$ cat src/rtl/ahbl_arbiter_pkg.sv
`default_nettype none
// +----------------------------------------------------------------------+
// | ahbl_arbiter_pkg: shared AHB-lite encodings for the arbiter slice.   |
// | Revision: 1.0                                                        |
// +----------------------------------------------------------------------+
package ahbl_arbiter_pkg;

  typedef enum logic [1:0] {
    HTRANS_IDLE   = 2'b00,
    HTRANS_BUSY   = 2'b01,
    HTRANS_NONSEQ = 2'b10,
    HTRANS_SEQ    = 2'b11
  } htrans_e;

  // hwrite + hsize + hburst + hprot + hmaster + hmastlock + hexcl
  localparam int C_W_ATTR_FIXED = 1 + 3 + 3 + 4 + 8 + 1 + 1;

endpackage
`default_nettype wire

$ cat src/rtl/onehot_mux.sv
`default_nettype none
// +----------------------------------------------------------------------+
// | onehot_mux: AND-OR multiplexer; an all-zero select yields zero.      |
// | Revision: 1.0                                                        |
// +----------------------------------------------------------------------+
module onehot_mux #(
  parameter int N = 2,
  parameter int W = 32
) (
  input  logic [N-1:0]   sel,
  input  logic [N*W-1:0] din,
  output logic [W-1:0]   dout
);

  always_comb begin
    dout = '0;
    for (int i = 0; i < N; i++) begin
      dout = dout | ({W{sel[i]}} & din[i*W +: W]);
    end
  end

endmodule
`default_nettype wire

$ cat src/rtl/ahbl_arbiter.sv
`default_nettype none
// +----------------------------------------------------------------------+
// | ahbl_arbiter: N-master to 1-slave AHB-lite fixed-priority arbiter    |
// | with per-port address-phase buffering and locked-transfer support.   |
// | Revision: 1.0                                                        |
// +----------------------------------------------------------------------+
module ahbl_arbiter
  import ahbl_arbiter_pkg::*;
#(
  parameter int N_PORTS = 2,
  parameter int W_ADDR  = 32,
  parameter int W_DATA  = 32
) (
  input  logic                        clk,
  input  logic                        rst_n,
  input  logic [N_PORTS-1:0]          src_hready,
  output logic [N_PORTS-1:0]          src_hready_resp,
  output logic [N_PORTS-1:0]          src_hresp,
  output logic [N_PORTS-1:0]          src_hexokay,
  input  logic [N_PORTS*W_ADDR-1:0]   src_haddr,
  input  logic [N_PORTS*2-1:0]        src_htrans,
  input  logic [N_PORTS-1:0]          src_hwrite,
  input  logic [N_PORTS*3-1:0]        src_hsize,
  input  logic [N_PORTS*3-1:0]        src_hburst,
  input  logic [N_PORTS*4-1:0]        src_hprot,
  input  logic [N_PORTS*8-1:0]        src_hmaster,
  input  logic [N_PORTS-1:0]          src_hmastlock,
  input  logic [N_PORTS-1:0]          src_hexcl,
  input  logic [N_PORTS*W_DATA-1:0]   src_hwdata,
  output logic [N_PORTS*W_DATA-1:0]   src_hrdata,
  output logic                        dst_hready,
  input  logic                        dst_hready_resp,
  input  logic                        dst_hresp,
  input  logic                        dst_hexokay,
  output logic [W_ADDR-1:0]           dst_haddr,
  output logic [1:0]                  dst_htrans,
  output logic                        dst_hwrite,
  output logic [2:0]                  dst_hsize,
  output logic [2:0]                  dst_hburst,
  output logic [3:0]                  dst_hprot,
  output logic [7:0]                  dst_hmaster,
  output logic                        dst_hmastlock,
  output logic                        dst_hexcl,
  output logic [W_DATA-1:0]           dst_hwdata,
  input  logic [W_DATA-1:0]           dst_hrdata
);

  localparam int C_W_ATTR = W_ADDR + C_W_ATTR_FIXED;

  logic [N_PORTS-1:0]          w_live;
  logic [N_PORTS-1:0]          w_cand;
  logic [N_PORTS-1:0]          w_elig;
  logic [N_PORTS-1:0]          w_grant;
  logic                        w_found;
  logic [N_PORTS*C_W_ATTR-1:0] w_live_attr;
  logic [N_PORTS*C_W_ATTR-1:0] w_cand_attr;
  logic [C_W_ATTR-1:0]         w_dst_attr;
  logic [N_PORTS-1:0]          w_unused_htrans_lsb;

  logic [N_PORTS-1:0]          r_buf_valid;
  logic [C_W_ATTR-1:0]         r_buf_attr [N_PORTS];
  logic [N_PORTS-1:0]          r_grant_d;
  logic                        r_lock;
  logic [N_PORTS-1:0]          r_lock_owner;

  generate
    for (genvar i = 0; i < N_PORTS; i++) begin : g_port
      assign w_live[i] = src_hready[i] && src_htrans[2*i+1];
      assign w_unused_htrans_lsb[i] = src_htrans[2*i];
      assign w_live_attr[i*C_W_ATTR +: C_W_ATTR] = {
        src_haddr[i*W_ADDR +: W_ADDR], src_hwrite[i], src_hsize[3*i +: 3],
        src_hburst[3*i +: 3], src_hprot[4*i +: 4], src_hmaster[8*i +: 8],
        src_hmastlock[i], src_hexcl[i]};

      // A buffered request shadows the live bus; gating with rst_n keeps the slave idle in reset.
      assign w_cand[i] = rst_n && (r_buf_valid[i] || w_live[i]);
      assign w_cand_attr[i*C_W_ATTR +: C_W_ATTR] =
        r_buf_valid[i] ? r_buf_attr[i] : w_live_attr[i*C_W_ATTR +: C_W_ATTR];

      assign src_hready_resp[i] = r_grant_d[i] ? dst_hready_resp : !r_buf_valid[i];
      assign src_hresp[i]       = r_grant_d[i] && dst_hresp;
      assign src_hexokay[i]     = r_grant_d[i] && dst_hexokay;
      assign src_hrdata[i*W_DATA +: W_DATA] = dst_hrdata;
    end
  endgenerate

  always_comb begin
    w_elig  = r_lock ? (w_cand & r_lock_owner) : w_cand;
    w_grant = '0;
    w_found = 1'b0;
    for (int i = 0; i < N_PORTS; i++) begin
      if (w_elig[i] && !w_found) begin
        w_grant[i] = 1'b1;
        w_found    = 1'b1;
      end
    end
  end

  onehot_mux #(.N(N_PORTS), .W(C_W_ATTR)) u_attr_mux (
    .sel  (w_grant),
    .din  (w_cand_attr),
    .dout (w_dst_attr)
  );

  onehot_mux #(.N(N_PORTS), .W(W_DATA)) u_wdata_mux (
    .sel  (r_grant_d),
    .din  (src_hwdata),
    .dout (dst_hwdata)
  );

  assign {dst_haddr, dst_hwrite, dst_hsize, dst_hburst, dst_hprot,
          dst_hmaster, dst_hmastlock, dst_hexcl} = w_dst_attr;
  assign dst_htrans = (|w_grant) ? HTRANS_NONSEQ : HTRANS_IDLE;
  assign dst_hready = dst_hready_resp;

  always_ff @(posedge clk or negedge rst_n) begin
    if (!rst_n) begin
      r_buf_valid  <= '0;
      r_grant_d    <= '0;
      r_lock       <= 1'b0;
      r_lock_owner <= '0;
    end else begin
      for (int i = 0; i < N_PORTS; i++) begin
        if (w_grant[i] && dst_hready) begin
          r_buf_valid[i] <= 1'b0;
        end else if (w_live[i] && !r_buf_valid[i]) begin
          r_buf_valid[i] <= 1'b1;
        end
      end
      // Lock follows the address phase actually handed to the slave; an IDLE phase releases it.
      if (dst_hready) begin
        r_grant_d    <= w_grant;
        r_lock       <= dst_hmastlock && (|w_grant);
        r_lock_owner <= w_grant;
      end
    end
  end

  always_ff @(posedge clk) begin
    for (int i = 0; i < N_PORTS; i++) begin
      if (w_live[i] && !r_buf_valid[i]) begin
        r_buf_attr[i] <= w_live_attr[i*C_W_ATTR +: C_W_ATTR];
      end
    end
  end

endmodule
`default_nettype wire

$ cat config.mk
export PLATFORM = ihp-sg13g2
export DESIGN_NAME = ahbl_arbiter
export DESIGN_NICKNAME = d
export VERILOG_FILES = /design/src/rtl/ahbl_arbiter_pkg.sv /design/src/rtl/onehot_mux.sv /design/src/rtl/ahbl_arbiter.sv
export SDC_FILE = /design/constraint.sdc
export NUM_CORES = 1
export LEC_CHECK = 0
export BUFFER_PORTS_ARGS = -buffer_cell sg13g2_buf_2
export CAP_MARGIN = 10
export CORE_ASPECT_RATIO = 0.9
export CORE_UTILIZATION = 40
export DETAILED_ROUTE_END_ITERATION = 8
export PLACE_DENSITY = 0.7
export SYNTH_ARGS = -nofsm -noshare
export SYNTH_HDL_FRONTEND = slang
export SYNTH_SLANG_ARGS = --single-unit
$ cat constraint.sdc
create_clock -name clk -period 1.19 [get_ports clk]
set_clock_uncertainty 0.2 [all_clocks]
set_input_delay 0 -clock clk [delete_from_list [all_inputs] [get_ports clk]]
set_output_delay 0 -clock clk [all_outputs]
set_load 0.01 [all_outputs]
==> results.sh, run 1 <==
export IMPL_synth_seq_cells=111
export IMPL_critPathMaxFanout=8
export IMPL_netlist_top_cells_area="dfrbpq_1 45%, mux2_1 25%, buf_1 5.1%"
export IMPL_synthFlopType="dfrbpq_1"
export IMPL_power_density_nw_per_um2=1003
export IMPL_syn_inst=691
export IMPL_cts_buffer_depth=2
export IMPL_critPathBufInv=3
export IMPL_r2r_cells=7
export IMPL_finalHoldViolations=4
export IMPL_start_util_pct=40.81
export IMPL_globalRouteTotalUtil_pct=10.20
export IMPL_ant_nets=0
export IMPL_postCtsHoldBufs=143
export IMPL_p_int_w=0.01408
export IMPL_netlist_area_um2=12130
export IMPL_die_h_um=200.2
export IMPL_die_area_um2=43760
export IMPL_drc=0
export IMPL_place_congestion=0.5768
export IMPL_routedWlPerCell_um=28.73
export IMPL_ys_seq_area_share_pct=44.83
export IMPL_antenna_found_initial=0
export IMPL_ir_drop_mv=32.79
export IMPL_port_buffers=271
export IMPL_cts_root_buf="buf_8"
export IMPL_p_sw_share_pct=25.99
export IMPL_max_freq_mhz=665.2
export IMPL_grt_pass1_wl_mm=50.21
export IMPL_numCtsBuffers=17
export IMPL_fp_coreArea_um2=29730
export IMPL_fin_area_um2=18980
export IMPL_drv_cap=0
export IMPL_hold_class="in -> reg"
export IMPL_worstReg2RegEnd="r_lock"
export IMPL_period_share_pct=126.3
export IMPL_violations="negative hold slack, max-fanout violations, negative setup slack"
export IMPL_maxSlewViolCount=0
export IMPL_num_rows=43
export IMPL_ys_top_cells_by_count="164 x mux2_1, 111 x dfrbpq_1, 86 x buf_1"
export IMPL_synth_distinct_cells=25
export IMPL_synth_warnings=1
export IMPL_synth_top_area_cell="dfrbpq_1"
export IMPL_final_min_clock_period_ns=1.503
export IMPL_critPathTopFamily="buffers and inverters"
export IMPL_setup_tns_ns=-14.27
export IMPL_pwr_share_comb_pct=41.1
export IMPL_rsz0062_at_grt="true"
export IMPL_fin_nets=1429
export IMPL_drive_above_1_share_pct=31.11
export IMPL_worst_slew_pin_slew_ns=0.1719
export IMPL_crit_path_max_incr_delay_ns=0.19
export IMPL_fillCellCount=1377
export IMPL_firstDrtPassIters=5
export IMPL_end_kind="output pin"
export IMPL_hold_path_end="r_buf_valid[1]"
export IMPL_grt_overflow=0
export IMPL_drt_iter0_drc=408
export IMPL_grt_max_degree=17
export IMPL_fanout_violations=1
export IMPL_relSlewSlack_pct=93.15
export IMPL_crit_required_ns=0.99
export IMPL_holdPathStages=5
export IMPL_p_leak_nw=876.8
export IMPL_power_switching_w=0.004948
export IMPL_cts_sinks=111
export IMPL_diodes=0
export IMPL_clock_latency_ns=0.29
export IMPL_setup_violations=74
export IMPL_syn_avg_cell_area_um2=17.56
export IMPL_worstHoldStart="rst_n"
export IMPL_vias_per_cell=5.328
export IMPL_critPathSlowestCell="dfrbpq_2"
export IMPL_fin_ws_ns=-0.3134
export IMPL_clkPwrFrac_pct=16.0
export IMPL_cts_tree="done"
export IMPL_num_vias=6473
export IMPL_synth_most_common_cell="mux2_1"
export IMPL_nWellTaps=0
export IMPL_pin_count=371
export IMPL_placed_area_um2=15260
export IMPL_synthDominantCellAreaShare_pct=44.83
export IMPL_worstPathCellList="a21o_2 -> nand3_1 -> or2_1 -> buf_8 -> buf_16 -> o21ai_1 -> buf_2"
export IMPL_syn_to_final_growth_pct=56.48
export IMPL_htree_levels=4
export IMPL_critPathKind="reg -> out"
export IMPL_path_clk_slew_ns=0.03
export IMPL_seq_power_share_pct=42.9
export IMPL_reg2reg_from="r_buf_valid[0]"
export IMPL_reg2reg_slack_ns=-0.08
export IMPL_whs_ns=-0.09803
export IMPL_cp_start_kind="flip-flop"
export IMPL_outcome="finished with violations"
export IMPL_fin_total_pwr_w=0.01903
export IMPL_grt_pass1_vias=6721
export IMPL_dp_final_hpwl_mm=24.96
export IMPL_die_w_um=218.6
export IMPL_wl_mm=34.91
export IMPL_cp_arrival_ns=1.30
-- flip-flops by register name (all words and copies together), names as in the netlist --
name / cells
r_lock: 1
r_buf_attr: 106
r_buf_valid: 2
r_grant_d: 2
-- worst reg2reg max path: cells and delay by family, from the launching register on --
family / cells / stage delay [ns]
compound gates: 1 / 0.06
buf+inv: 3 / 0.28
flops: 1 / 0.23
mux: 2 / 0.27
simple gates: 1 / 0.12
-- metrics by stage --
step                utilization (%)  hold WS [ns]  cells  setup WS, ns
detailed placement            51.32       -0.1999   1041      -0.01397
finish                        63.86      -0.09803   1215       -0.3134
CTS                           62.46       -0.1113   1203       -0.3303
global placement              51.32       -0.1999   1041       0.01584
floorplan                         -       -0.1331    796        0.1015
global route                  63.86      -0.05791   1215       -0.4334
-- power groups by stage --
stage               Combinational, W  Clock [W]  Sequential, W
floorplan                    0.00446          0        0.00798
global placement             0.00660          0        0.00815
detailed placement           0.00663          0        0.00821
CTS                          0.00727    0.00313        0.00816
global route                 0.00843    0.00327        0.00829
finish                       0.00782    0.00305        0.00816
-- worst max-delay path by stage --
stage	cells past startpoint	slack, ns	endpoint	start
after floorplan	5	0.10	r_buf_attr[0][100]	r_buf_valid[1]
after global placement	5	0.02	r_lock	r_buf_valid[1]
after detailed placement	7	-0.01	dst_hmaster[0]	r_buf_valid[1]
after CTS	7	-0.33	dst_haddr[1]	r_buf_valid[1]
after global routing	7	-0.43	dst_haddr[10]	r_grant_d[1]
final	7	-0.31	dst_haddr[1]	r_buf_valid[1]
-- area by class of cell --
cell class              count  area, µm²  area share [%]
inverters                  34      186.9          0.9845
clock buffers              17      749.3           3.948
tie cells                 107      776.6           4.091
multi-input cells         428       5367           28.27
clock inverters             1      5.443         0.02868
flip-flops and latches    111       5441           28.67
repair buffers            517       6456           34.01
-- layer usage --
metal   share of wire [%]  wire length, µm  track usage [%]  vias to the layer above
Metal3                 45            15810            16.62                      151
Metal1                  -                -                -                     3335
Metal5                  0                0                0                        -
Metal2                 52            18070            24.87                     2987
Metal4                2.9             1023           0.2878                        0
-- cells by family (layout without fill, tap and decap cells) --
| kind of cell | after synthesis | in the layout | share of synthesized area, % |
|---|---|---|---|
| AO/OA/AOI/OAI | 142 | 142 | 11.19 |
| buffers and inverters | 150 | 569 | 10.98 |
| flip-flops | 111 | 111 | 44.83 |
| multiplexers | 164 | 164 | 24.53 |
| other | 2 | 107 | 0.1197 |
| AND/OR/NAND/NOR | 122 | 122 | 8.347 |
-- cell usage in the layout (no fill, tap or decap), drive strengths merged, types with 35 or more instances in the layout --
| cell | Yosys | final |
|---|---|---|
| tiehi | 1 | 106 |
| dfrbpq | 111 | 111 |
| a21oi | 54 | 54 |
| and2 | 56 | 56 |
| inv | 34 | 35 |
| o21ai | 54 | 54 |
| dlygate4sd3 | 0 | 143 |
| mux2 | 164 | 164 |
| buf | 116 | 391 |
| nand2 | 56 | 56 |
-- timing repair --
action,in CTS,in global routing
endpoints found under the hold margin,180,4
gates resized for setup,43,41
pin swaps,13,47
endpoints found under the setup margin,91,117
setup buffers,1,12
Note: power is estimated with default switching activity, not from simulation.
==> inputs of run 2 (changes only) <==
--- a/config.mk
+++ b/config.mk
@@ -5,7 +5,7 @@
 export SDC_FILE = /design/constraint.sdc
 export NUM_CORES = 1
 export LEC_CHECK = 0
-export BUFFER_PORTS_ARGS = -buffer_cell sg13g2_buf_2
+export BUFFER_PORTS_ARGS = -buffer_cell sg13g2_buf_1
 export CAP_MARGIN = 10
 export CORE_ASPECT_RATIO = 0.9
 export CORE_UTILIZATION = 40
==> run 2 against run 1 <==
  * The flow finishes with violations (max-fanout violations, negative setup slack)
  * Design area shrank 0.86%
  * Sequential share of layout area grew 0.26 points
  * Global-route usage grew 0.20 points
  * Hold slack gained 0.11 ns
  * Utilization shrank 0.55 points
  * Wire length shrank 0.16%
  * Critical path depth is the same
  * Sequential cell count is the same
  * Clock power is essentially flat
  * Die area is the same
  * Count of clock-buffer cells in the layout is the same
  * Combinational power grew 0.5%
  * Critical path type unchanged
  * Largest power group unchanged
==> results.sh, run 2 (synthesis gave the netlist of run 1 again) <==
export IMPL_vias_per_cell=5.398
export IMPL_globalRouteTotalUtil_pct=10.40
export IMPL_cts_buffer_depth=2
export IMPL_reg2reg_slack_ns=-0.16
export IMPL_grt_pass1_wl_mm=51.24
export IMPL_multiInputGateArea_um2=5369
export IMPL_violations="max-fanout violations, negative setup slack"
export IMPL_max_freq_mhz=663.7
export IMPL_r2r_cells=8
export IMPL_maxSlewViolCount=0
export IMPL_drive_above_1_share_pct=15.69
export IMPL_cp_start_kind="flip-flop"
export IMPL_drc=0
export IMPL_largestRegisters="r_buf_attr x106, r_buf_valid x2, r_grant_d x2"
export IMPL_pin_count=371
export IMPL_outcome="finished with violations"
export IMPL_htree_levels=4
export IMPL_drt_iter0_drc=305
export IMPL_place_congestion=0.5736
export IMPL_fin_ws_ns=-0.3166
export IMPL_grt_overflow=0
export IMPL_critPathMaxFanout=6
export IMPL_grt_pass1_vias=6889
export IMPL_start_util_pct=40.81
export IMPL_fin_nets=1431
export IMPL_num_vias=6569
export IMPL_rsz0062_at_grt="true"
export IMPL_worst_slew_pin_slew_ns=0.2025
export IMPL_port_buffers=271
export IMPL_nWellTaps=0
export IMPL_hold_class="in -> out"
export IMPL_wirelength_metal2_mm=17.17
export IMPL_pwr_share_comb_pct=41.2
export IMPL_wl_mm=34.85
export IMPL_die_h_um=200.2
export IMPL_power_switching_w=0.004966
export IMPL_end_kind="output pin"
export IMPL_drv_cap=0
export IMPL_period_share_pct=126.6
export IMPL_dp_final_hpwl_mm=24.59
export IMPL_diodes=0
export IMPL_firstDrtPassIters=4
export IMPL_relSlewSlack_pct=91.93
export IMPL_fin_area_um2=18820
export IMPL_p_leak_nw=875.3
export IMPL_worstSetupStartpoint="r_buf_valid[1]"
export IMPL_die_area_um2=43760
export IMPL_die_w_um=218.6
export IMPL_fillCellCount=1382
export IMPL_seq_power_share_pct=42.8
export IMPL_fanout_violations=1
export IMPL_p_int_w=0.01412
export IMPL_setup_violations=78
export IMPL_clkPwrFrac_pct=16.0
export IMPL_num_rows=43
export IMPL_final_min_clock_period_ns=1.507
export IMPL_routedWlPerCell_um=28.64
export IMPL_wl_metal4_mm=1.390
export IMPL_cts_tree="done"
export IMPL_layout_commonest_cell="buf_1"
export IMPL_critPathKind="reg -> out"
export IMPL_grt_max_degree=17
export IMPL_finalHoldViolations=0
export IMPL_syn_to_final_growth_pct=55.13
export IMPL_register_area_um2=5443
export IMPL_ir_drop_mv=18.40
export IMPL_antenna_found_initial=0
export IMPL_largest_register="r_buf_attr"
export IMPL_power_density_nw_per_um2=1014
export IMPL_placed_area_um2=14870
export IMPL_path_clk_slew_ns=0.03
export IMPL_fin_util_pct=63.31
export IMPL_cts_root_buf="buf_8"
export IMPL_crit_required_ns=0.99
export IMPL_largest_reg_flops=106
export IMPL_reg2reg_from="r_lock"
export IMPL_ant_nets=0
export IMPL_worstHoldStart="dst_hexokay"
export IMPL_most_common_layout_cells="213 x buf_1, 164 x mux2_1, 145 x dlygate4sd3_1"
export IMPL_clock_latency_ns=0.29
export IMPL_fp_coreArea_um2=29730
export IMPL_cp_arrival_ns=1.31
export IMPL_cts_sinks=111
export IMPL_worstReg2RegEnd="r_lock"
export IMPL_numCtsBuffers=17
export IMPL_metal3WireLength_mm=16.29
export IMPL_holdPathStages=3
export IMPL_hold_path_end="src_hexokay[1]"
export IMPL_p_sw_share_pct=26.01
export IMPL_setup_tns_ns=-15.02
-- run 2: cell types whose count changed in the layout (fill, tap and decap cells not counted), sizes merged --
cell         previous run  this run
dlygate4sd3           143       145
-- run 2: power groups by stage --
stage	logic, W	registers, W	clock network, W
floorplan	0.00446	0.00798	0
global placement	0.00633	0.00815	0
detailed placement	0.00638	0.00821	0
CTS	0.00758	0.00817	0.00314
global route	0.00848	0.00831	0.00325
finish	0.00786	0.00817	0.00306
-- run 2: repair_timing --
item                                   4_1_cts  5_1_grt
setup buffers                                9        4
pin swaps                                   17       39
endpoints found under the hold margin      180        0
setup endpoints to repair                   91      135
hold buffers                               145        0
gates resized for setup                    138       31
-- run 2: area by class of cell --
cell class / count / area share (%)
clock buffer: 17 / 3.982
inverter: 34 / 0.9931
sequential: 111 / 28.92
tie: 107 / 4.126
timing repair buffer: 519 / 33.42
clock inverter: 1 / 0.02892
multi-input combinational: 428 / 28.53
-- run 2: worst max-delay path, cell delays in order, from the launching register on --
cell and delay (ns):
dfrbpq_2 0.20, a21o_2 0.09, nand3_1 0.11, or2_1 0.17
buf_8 0.12, buf_8 0.09, o21ai_1 0.12, buf_2 0.12
-- run 2: metal layers --
| layer | global-route usage (%) | part of all wire [%] | vias to the layer above |
|---|---|---|---|
| Metal3 | 17.22 | 47 | 207 |
| Metal2 | 24.98 | 49 | 3021 |
| Metal5 | 0 | 0 | - |
| Metal4 | 0.2878 | 4.0 | 0 |
| Metal1 | - | - | 3341 |
-- run 2: worst max path at each step --
stage                     slack (ns)                 end
after global routing           -0.41       dst_haddr[22]
after CTS                      -0.28       dst_haddr[19]
after floorplan                 0.10  r_buf_attr[0][100]
after global placement        -0.009       dst_hburst[0]
after detailed placement       -0.01          dst_hwrite
final                          -0.32       dst_haddr[12]
-- run 2: metrics by stage --
| step | power, W | setup slack [ns] | cells | hold slack, ns |
|---|---|---|---|---|
| 6_report | 0.01909 | -0.3166 | 1217 | 0.01149 |
| 5_1_grt | 0.02004 | -0.4114 | 1217 | 0.02236 |
| 3_3_place_gp | 0.01448 | -0.009311 | 1042 | -0.1999 |
| 3_5_place_dp | 0.01459 | -0.009976 | 1042 | -0.1999 |
| 2_1_floorplan | 0.01243 | 0.1015 | 796 | -0.1331 |
| 4_1_cts | 0.01889 | -0.2843 | 1214 | -0.003558 |
==> inputs of run 3 (changes only) <==
--- a/config.mk
+++ b/config.mk
@@ -6,11 +6,10 @@
 export NUM_CORES = 1
 export LEC_CHECK = 0
 export BUFFER_PORTS_ARGS = -buffer_cell sg13g2_buf_1
-export CAP_MARGIN = 10
 export CORE_ASPECT_RATIO = 0.9
-export CORE_UTILIZATION = 40
+export CORE_UTILIZATION = 48
 export DETAILED_ROUTE_END_ITERATION = 8
-export PLACE_DENSITY = 0.7
+export PLACE_DENSITY = 0.82
 export SYNTH_ARGS = -nofsm -noshare
 export SYNTH_HDL_FRONTEND = slang
 export SYNTH_SLANG_ARGS = --single-unit
==> constraint.sdc (replaced) <==
create_clock -name clk -period 1.19 [get_ports clk]
set_clock_uncertainty 0.2 [all_clocks]
set_input_delay 0 -clock clk [delete_from_list [all_inputs] [get_ports clk]]
set_output_delay 0 -clock clk [all_outputs]
set_load 0.005 [all_outputs]
==> run 3 against run 2 <==
  * The run still ends with max-fanout violations, negative setup slack unresolved
  * Combinational power down 3.7%
  * Die area down 14%
  * Design area up 0.67%
  * Wire length up 5.4%
  * Count of clock-buffer cells in the layout unchanged
  * Global-route usage up 2.2 points
  * Cell count up 1.6%
  * Via count up 2.9%
  * Largest cell class unchanged
  * Largest power group unchanged
  * Highest routed layer unchanged
==> results.sh, run 3 (synthesis gave the netlist of run 1 again) <==
export IMPL_power_density_nw_per_um2=994.6
export IMPL_whs_ns=0.008672
export IMPL_fp_coreArea_um2=24630
export IMPL_clock_latency_ns=0.31
export IMPL_placed_area_um2=14700
export IMPL_largest_reg_flops=106
export IMPL_drt_iter0_drc=454
export IMPL_nWellTaps=0
export IMPL_port_buffers=271
export IMPL_drv_cap=0
export IMPL_routedWlPerCell_um=29.70
export IMPL_maxSlewViolCount=0
export IMPL_drive_above_1_share_pct=11.56
export IMPL_end_kind="output pin"
export IMPL_finalHoldViolations=0
export IMPL_violations="max-fanout violations, negative setup slack"
export IMPL_pin_count=371
export IMPL_diodes=0
export IMPL_dp_cells=1041
export IMPL_fin_nets=1451
export IMPL_dp_final_hpwl_mm=24.65
export IMPL_worstSetupStartpoint="r_grant_d[1]"
export IMPL_p_leak_nw=556.0
export IMPL_reg2reg_slack_ns=-0.20
export IMPL_critPathTopFamily="simple AND/OR/NAND/NOR gates"
export IMPL_ant_nets=0
export IMPL_place_congestion=0.6064
export IMPL_cts_root_buf="buf_8"
export IMPL_path_clk_slew_ns=0.03
export IMPL_setup_tns_ns=-16.56
export IMPL_globalRouteTotalUtil_pct=12.62
export IMPL_max_freq_mhz=656.1
export IMPL_r2r_cells=9
export IMPL_num_vias=6758
export IMPL_worstReg2RegEnd="r_lock"
export IMPL_critPathKind="reg -> out"
export IMPL_crit_end="dst_hprot[1]"
export IMPL_numCtsBuffers=17
export IMPL_die_h_um=185.8
export IMPL_grt_pass1_wl_mm=52.57
export IMPL_firstDrtPassIters=4
export IMPL_crit_required_ns=0.99
export IMPL_vias_per_cell=5.463
export IMPL_period_share_pct=128.1
export IMPL_fin_total_pwr_w=0.01884
export IMPL_largest_register="r_buf_attr"
export IMPL_worst_slew_pin_slew_ns=0.2272
export IMPL_critPathSlowestCell="dfrbpq_1"
export IMPL_crit_path_max_incr_delay_ns=0.19
export IMPL_antenna_found_initial=0
export IMPL_num_rows=39
export IMPL_outcome="finished with violations"
export IMPL_critPathMaxFanout=8
export IMPL_relSlewSlack_pct=90.94
export IMPL_cts_buffer_depth=2
export IMPL_largestRegisters="r_buf_attr x106, r_buf_valid x2, r_grant_d x2"
export IMPL_die_area_um2=37640
export IMPL_fanout_violations=1
export IMPL_hold_class="in -> out"
export IMPL_ir_drop_mv=9.193
export IMPL_syn_to_final_growth_pct=56.16
export IMPL_fin_ws_ns=-0.3342
export IMPL_grt_pass1_vias=6701
export IMPL_final_min_clock_period_ns=1.524
export IMPL_most_common_layout_cells="282 x buf_1, 164 x mux2_1, 144 x dlygate4sd3_1"
export IMPL_worst_path_stages=8
export IMPL_grt_overflow=0
export IMPL_cts_sinks=111
export IMPL_critPathBufInv=4
export IMPL_setup_violations=117
export IMPL_worstPathCellList="nand2b_1 -> nand3_1 -> or2_2 -> buf_8 -> buf_4 -> buf_8 -> o21ai_1 -> buf_2"
export IMPL_start_util_pct=49.26
export IMPL_fin_cells=1237
export IMPL_grt_max_degree=17
export IMPL_rsz0062_at_grt="true"
export IMPL_fin_area_um2=18940
export IMPL_cp_arrival_ns=1.32
export IMPL_reg2reg_from="r_buf_valid[1]"
export IMPL_cts_tree="done"
export IMPL_drc=0
export IMPL_wl_mm=36.74
export IMPL_fillCellCount=954
export IMPL_path_common_cell="buf_8"
export IMPL_layout_commonest_cell="buf_1"
export IMPL_die_w_um=202.6
export IMPL_cp_start_kind="flip-flop"
export IMPL_htree_levels=4
==> run 3: changes by cell type in the layout (fill, tap and decap cells not counted), sizes merged <==
| cell | previous run | this run |
|---|---|---|
| dlygate4sd3 | 145 | 144 |
| buf | 391 | 412 |
==> run 3: cell type report <==
class	instances	area, µm²	share of cell area (%)
tie cells	107	776.6	4.099
flip-flops and latches	111	5441	28.72
multi-input cells	428	5372	28.36
clock inverters	1	5.443	0.02873
clock buffers	17	749.3	3.956
inverters	34	190.5	1.006
repair buffers	539	6408	33.83
==> run 3: tightest hold or removal path, cell delays in order <==
cell and delay (ns):
buf_1 0.05, a22oi_1 0.05, inv_1 0.03, buf_1 0.07
==> run 3: worst min-delay path by stage <==
stage	startpoint	to	slack, ns	cells past startpoint
after global routing	src_hwdata[38]	dst_hwdata[6]	0.02	4
after floorplan	dst_hready_resp	dst_hready	-0.15	1
after detailed placement	dst_hrdata[28]	src_hrdata[28]	-0.20	0
after CTS	src_hready[1]	r_buf_valid[1]	-0.003	6
final	src_hwdata[42]	dst_hwdata[10]	0.009	4
after global placement	dst_hrdata[28]	src_hrdata[28]	-0.20	0
==> run 3: routing by layer <==
layer	vias up	global-route usage, %	wire [µm]
Metal3	259	19.11	15950
Metal2	3108	32.70	18970
Metal1	3391	-	-
Metal4	0	0.4993	1814
Metal5	-	0	0
==> run 3: per-stage QoR <==
stage               setup slack, ns  util [%]
floorplan                    0.1015         -
global placement           -0.01175     59.70
detailed placement         -0.05857     59.70
CTS                         -0.3119     74.34
global route                -0.4179     76.93
finish                      -0.3342     76.93
==> run 3: repair_timing <==
action,4_1_cts,5_1_grt
setup endpoints to repair,105,175
hold buffers,144,1
setup buffers,13,23
endpoints found under the hold margin,180,1
pin swaps,41,14
resized for setup,81,65
==> run 3: power breakdown <==
part | switching, W | internal [W]
logic | 0.00314 | 0.00444
clock network | 0.00104 | 0.00202
registers | 0.000653 | 0.00756
